### config.mk
export PLATFORM = asap7
export DESIGN_NAME = demux_capture8
export DESIGN_NICKNAME = d
export VERILOG_FILES = /design/src/rtl/demux_capture8.sv
export SDC_FILE = /design/constraint.sdc
export NUM_CORES = 1
export LEC_CHECK = 0
export ABC_CLOCK_PERIOD_IN_PS = 910
export BUFFER_PORTS_ARGS = -buffer_cell BUFx3_ASAP7_75t_R
export CAP_MARGIN = 20
export CORE_AREA = 1.5 1.5 8.3 8.5
export CORNER = TC
export DETAILED_ROUTE_END_ITERATION = 6
export DIE_AREA = 0 0 9.8 10
export PLACE_DENSITY = 0.8
export SLEW_MARGIN = 10
export SYNTH_ARGS = -nofsm -noshare
export SYNTH_HDL_FRONTEND = slang
export SYNTH_SLANG_ARGS = --single-unit
### constraint.sdc
# times in ps, capacitances in fF
create_clock -name clk -period 910 [get_ports clk]
set_input_delay 91 -clock clk [delete_from_list [all_inputs] [get_ports clk]]
set_output_delay 91 -clock clk [all_outputs]
set_load 2 [all_outputs]
### src/rtl/demux_capture8.sv
// demux_capture8: routes single-bit beats into an N-bit word and hands the completed word off over valid/ready
module demux_capture8 #(
  parameter int N_OUT = 8,
  parameter int SEL_W = 3
) (
  input  logic             clk,
  input  logic             rst_n,
  input  logic             i_in_valid,
  output logic             o_in_ready,
  input  logic             i_in_bit,
  input  logic [SEL_W-1:0] i_sel,
  input  logic             i_auto_inc,
  input  logic             i_clear,
  output logic [N_OUT-1:0] o_out,
  output logic             o_out_valid,
  input  logic             i_out_ready,
  output logic [N_OUT-1:0] o_wr_mask,
  output logic             o_busy
);
  typedef enum logic [1:0] {IDLE, COLLECT, HOLD} state_t;
  state_t             r_state;
  logic [N_OUT-1:0]   r_buf;
  logic [N_OUT-1:0]   r_mask;
  logic [N_OUT-1:0]   r_out;
  logic               r_out_valid;
  logic [SEL_W-1:0]   r_ptr;
  logic               w_acc;
  logic [SEL_W-1:0]   w_pos;
  logic [N_OUT-1:0]   w_hot;
  logic [N_OUT-1:0]   w_buf_n;
  logic [N_OUT-1:0]   w_mask_n;
  // target position and the buffer/mask as they would look after this beat
  always_comb begin
    w_acc    = i_in_valid & o_in_ready;
    w_pos    = i_auto_inc ? r_ptr : i_sel;
    w_hot    = N_OUT'(1) << w_pos;
    w_buf_n  = (r_buf & ~w_hot) | ({N_OUT{i_in_bit}} & w_hot);
    w_mask_n = r_mask | w_hot;
  end
  // collection / hold state machine; a completing beat moves the word straight to the output
  always_ff @(posedge clk or negedge rst_n) begin
    if (!rst_n) begin
      r_state     <= IDLE;
      r_buf       <= '0;
      r_mask      <= '0;
      r_out       <= '0;
      r_out_valid <= 1'b0;
      r_ptr       <= '0;
    end else if (r_state == HOLD) begin
      if (i_out_ready) begin
        r_out_valid <= 1'b0;
        r_state     <= IDLE;
      end
    end else if (i_clear) begin
      r_buf   <= '0;
      r_mask  <= '0;
      r_ptr   <= '0;
      r_state <= IDLE;
    end else if (w_acc) begin
      if (&w_mask_n) begin
        r_out       <= w_buf_n;
        r_out_valid <= 1'b1;
        r_state     <= HOLD;
        r_buf       <= '0;
        r_mask      <= '0;
        r_ptr       <= '0;
      end else begin
        r_buf   <= w_buf_n;
        r_mask  <= w_mask_n;
        r_ptr   <= i_auto_inc ? r_ptr + SEL_W'(1) : r_ptr;
        r_state <= COLLECT;
      end
    end
  end
  assign o_in_ready  = r_state != HOLD;
  assign o_busy      = r_state != IDLE;
  assign o_out       = r_out;
  assign o_out_valid = r_out_valid;
  assign o_wr_mask   = r_mask;
endmodule

==> key figures <==
Cells and area
  • Count of filler cells inserted in the layout: 267
  • N_diodes: 0
  • Combined area of the multi-input logic cells: 11.8 sq um
  • Final cell count without fillers: 302
  • Share of layout cells above drive strength 1: 29.0%
  • Sequential Area: 11.4 sq um
  • Finished layout cell area: 30.8 sq um
  • Area growth from synthesis to layout: 19.5%
  • Post-layout net count: 261

Clocking
  • Insertion delay of the later-clocked pin in the worst-skew pair: 51 ps
  • Post-CTS setup-driven buffer insertion count: 0
  • TritonCTS buffer count: 5
  • Post-cts resize count: 0
  • Count of H-tree levels built during CTS: 2
  • CTS tree: done
  • Buffer levels on the longest clock path: 2
  • Hold buffers post-CTS: 0
  • Clock tree sinks: 30
  • Clock Pin Slew Worst Setup and Hold Paths: 29 ps
  • Root Driver: BUFx2_ASAP7_75t_R

Yosys
  • Main combinational cell family by area after synthesis: compound AO/OA/AOI/OAI gates
  • Warnings from Yosys: 1
  • Part of the Yosys area used for sequential elements: 44.1%
  • Asr flop ratio synth: 100%
  • Synthesized-area fraction occupied by ao, oa, aoi and oai cells: 23.7%
  • Post-synthesis adder-cell area fraction: 0%
  • Synth Flop Type: DFFASRHQNx1_ASAP7_75t_R
  • Area share of the largest cell type after synthesis: 44.1%
  • Synthesized-area fraction occupied by and/or/nand/nor cells: 22.1%
  • Synthesized cell area: 25.8 sq um
  • XOR/XNOR Fraction of Synth Area: 0%
  • Mean area per synthesized cell: 0.132 sq um
  • Number of register bits inferred by synthesis: 30
  • Cell variety after synth: 30
  • Leading cell types by total area after synthesis: DFFASRHQNx1_ASAP7_75t_R 44%, AO21x1_ASAP7_75t_R 10%, OA21x2_ASAP7_75t_R 7.9%, INVx1_ASAP7_75t_R 5.6%, NAND2x1_ASAP7_75t_R 5.1%
  • Cell type with the highest aggregate area in the netlist: DFFASRHQNx1_ASAP7_75t_R
  • Cell count after synthesis: 196

Worst setup path
  • Worst reg2reg endpoint: o_out[1]$_DFFE_PN0P_
  • Sort of element at the end of the critical path: flop
  • Launch point of the worst path: r_ptr[1]$_DFFE_PN0P_
  • Crit-path cells: INVx2 -> AND2x4 -> AO21x1 -> OR4x1 -> AO32x1 -> OR5x1 -> NAND2x1 -> OA21x2
  • Crit path max-delay family: simple AND/OR/NAND/NOR gates
  • Internal reg-to-reg setup slack: 489 ps
  • Slowest cell delay on critical path: 107 ps
  • Kind of critical path: reg -> reg
  • Worst EP required: 942 ps
  • Number of buffer and inverter instances along the worst setup path: 1
  • End point of the critical path: o_out[1]$_DFFE_PN0P_
  • Slowest library cell on the worst path: OR5x1_ASAP7_75t_R
  • Nature of the critical path startpoint: flop
  • Levels on crit path: 8
  • Arrival time worst endpoint: 453 ps
  • Crit Path Max Fanout: 17
  • Reg2Reg Depth: 8
  • Startpoint of the most critical register-to-register path: r_ptr[1]$_DFFE_PN0P_

Global routing
  • Number of global-route vias before repair: 1,737
  • Pin count of the biggest net entering global routing: 31
  • Leftover overflow at the end of global routing: 0
  • Global-route wire length before repair: 786 um
  • Overall global routing resource usage: 6.22%

Floorplanning
  • Floorplan die width: 9.80 um
  • Core Footprint: 45.6 sq um
  • Die area: 98.0 sq um
  • Die Ht: 10 um
  • Number of rows created at floorplan: 25
  • Initial cell density of the core: 56.6%
  • Total I/O pin count: 29

Timing
  • Unrepaired setup endpoints after global routing: no
  • Worst Skew: 5.30 ps
  • Fin crit share: 46.2%
  • Final Worst Setup Slack: 489 ps
  • Final worst hold slack: 44.6 ps
  • Highest achievable clock rate: 2380 MHz
  • Slew margin rel.: 50.3%
  • Finish-stage setup viols: 0
  • Final Hold Vio Count: 0
  • Number of max-slew violations in the final report: 0
  • Sum Neg Setup Slack: 0 ps
  • Slew at the pin with the worst max-slew slack: 159 ps
  • Min cycle time layout: 421 ps

Placement
  • Final HPWL DP: 350 um
  • Number of placed cells counting well taps: 294
  • Routability-driven placement congestion ratio: 0.508
  • Post-placement setup slack: 461 ps
  • IO buf count: 28
  • Post-Place Cell Area: 30.0 sq um

Drt
  • Per-cell routed wire length: 1.57 um
  • DR pass1 iterations: 3
  • Number of remaining DRC errors: 0
  • Final WL: 475 um
  • Iteration-0 DRC count of the detailed router: 37
  • Number of routed nets with antenna violations: 0
  • Vias after detailed routing: 1,853
  • Via/cell ratio: 6.14

Outcome
  • Status: finished, final reports clean

Run
  • Total of max-cap violations: 0

Hold path
  • Classification of the worst-slack hold path: in -> async

Pwr
  • Leak Pwr: 23.8 nW
  • Power density of the placed cells: 3070 nW/um^2
  • Max IR drop VDD: 0.000615 V
## through the flow
step | utilization (%) | power, W
after floorplan | - | 0.0000596
after global placement | 65.8 | 0.0000665
after global routing | 67.7 | 0.0000984
after CTS | 67.7 | 0.0000951
final | 67.7 | 0.0000946
after detailed placement | 65.8 | 0.0000667
## where the power goes
| part | switching [W] | internal, W | total, W | leakage (nW) |
|---|---|---|---|---|
| Combinational | 0.0000162 | 0.0000138 | 0.0000300 | 17.9 |
| Clock | 0.0000137 | 0.0000152 | 0.0000289 | 1.03 |
| Sequential | 0.00000310 | 0.0000326 | 0.0000357 | 4.91 |
## logic make-up after synthesis
| group | count (synthesis) |
|---|---|
| AO/OA/AOI/OAI | 60 |
| buffers and inverters | 44 |
| flip-flops | 30 |
| other | 1 |
| AND/OR/NAND/NOR | 61 |
## synthesized netlist by cell type (2+ instances only)
cell type,instances
OA21x2_ASAP7_75t_R,20
AND3x1_ASAP7_75t_R,14
OR4x1_ASAP7_75t_R,6
OR2x2_ASAP7_75t_R,3
DFFASRHQNx1_ASAP7_75t_R,30
AO21x1_ASAP7_75t_R,30
AO32x1_ASAP7_75t_R,3
NAND2x1_ASAP7_75t_R,15
AND2x2_ASAP7_75t_R,4
NOR2x1_ASAP7_75t_R,9
BUFx6f_ASAP7_75t_R,2
INVx1_ASAP7_75t_R,33
AOI21x1_ASAP7_75t_R,2
BUFx2_ASAP7_75t_R,6
OA31x2_ASAP7_75t_R,2
AND4x1_ASAP7_75t_R,3
## placed cells by master, fill, tap and decap left out, types with 5 or more instances in the layout
cell type	synthesis	routed
INVx1_ASAP7_75t_R	33	33
AO21x1_ASAP7_75t_R	30	30
DFFASRHQNx1_ASAP7_75t_R	30	30
TIEHIx1_ASAP7_75t_R	1	30
BUFx3_ASAP7_75t_R	0	28
OA21x2_ASAP7_75t_R	20	20
NAND2x1_ASAP7_75t_R	15	15
AND3x1_ASAP7_75t_R	14	14
NOR2x1_ASAP7_75t_R	9	9
OR4x1_ASAP7_75t_R	6	6
BUFx2_ASAP7_75t_R	6	5
## cell type report
cell class / instances / area share (%)
clock buffers: 7 / 2.51
clock inverters: 1 / 0.236
inverters: 35 / 5.15
multi-input cells: 121 / 38.3
flip-flops and latches: 30 / 36.9
well taps: 50 / 4.73
tie cells: 30 / 4.26
repair buffers: 28 / 7.94
## metal layers
| layer | global-route usage, % | vias to the layer above | routed length, um |
|---|---|---|---|
| M7 | 0 | - | 0 |
| M5 | 2.59 | 0 | 20 |
| M3 | 12.6 | 88 | 235 |
| M6 | 0 | 0 | 0 |
| M4 | 2.57 | 21 | 44 |
| M1 | - | 736 | - |
| M2 | 12.6 | 1008 | 174 |
## flip-flops by register name, indices dropped and copies added (netlist names)
signal and cells:
r_ptr 3, o_out 8, o_out_valid 1, r_state 2, r_buf 8, o_wr_mask 8
## how the worst min path moves through the flow
stage | to | slack [ps] | cells past startpoint
finish | o_wr_mask[2]$_DFFE_PN0P_ | 45 | 1
global route | o_wr_mask[2]$_DFFE_PN0P_ | 42 | 1
CTS | r_state[0]$_DFFE_PN0P_ | 45 | 1
detailed placement | o_out_valid$_DFFE_PN0P_ | 70 | 2
global placement | o_out_valid$_DFFE_PN0P_ | 70 | 2
floorplan | o_out_valid$_DFFE_PN0P_ | 65 | 2
## worst register-to-register path, delay by kind of cell, from the launching register on
family / cells / stage delay, ps
DFF: 1 / 72
AOI/OAI and AO/OA: 3 / 106
buffers and inverters: 1 / 16
and+or+nand+nor: 4 / 209
(Power assumes the default switching activity.)
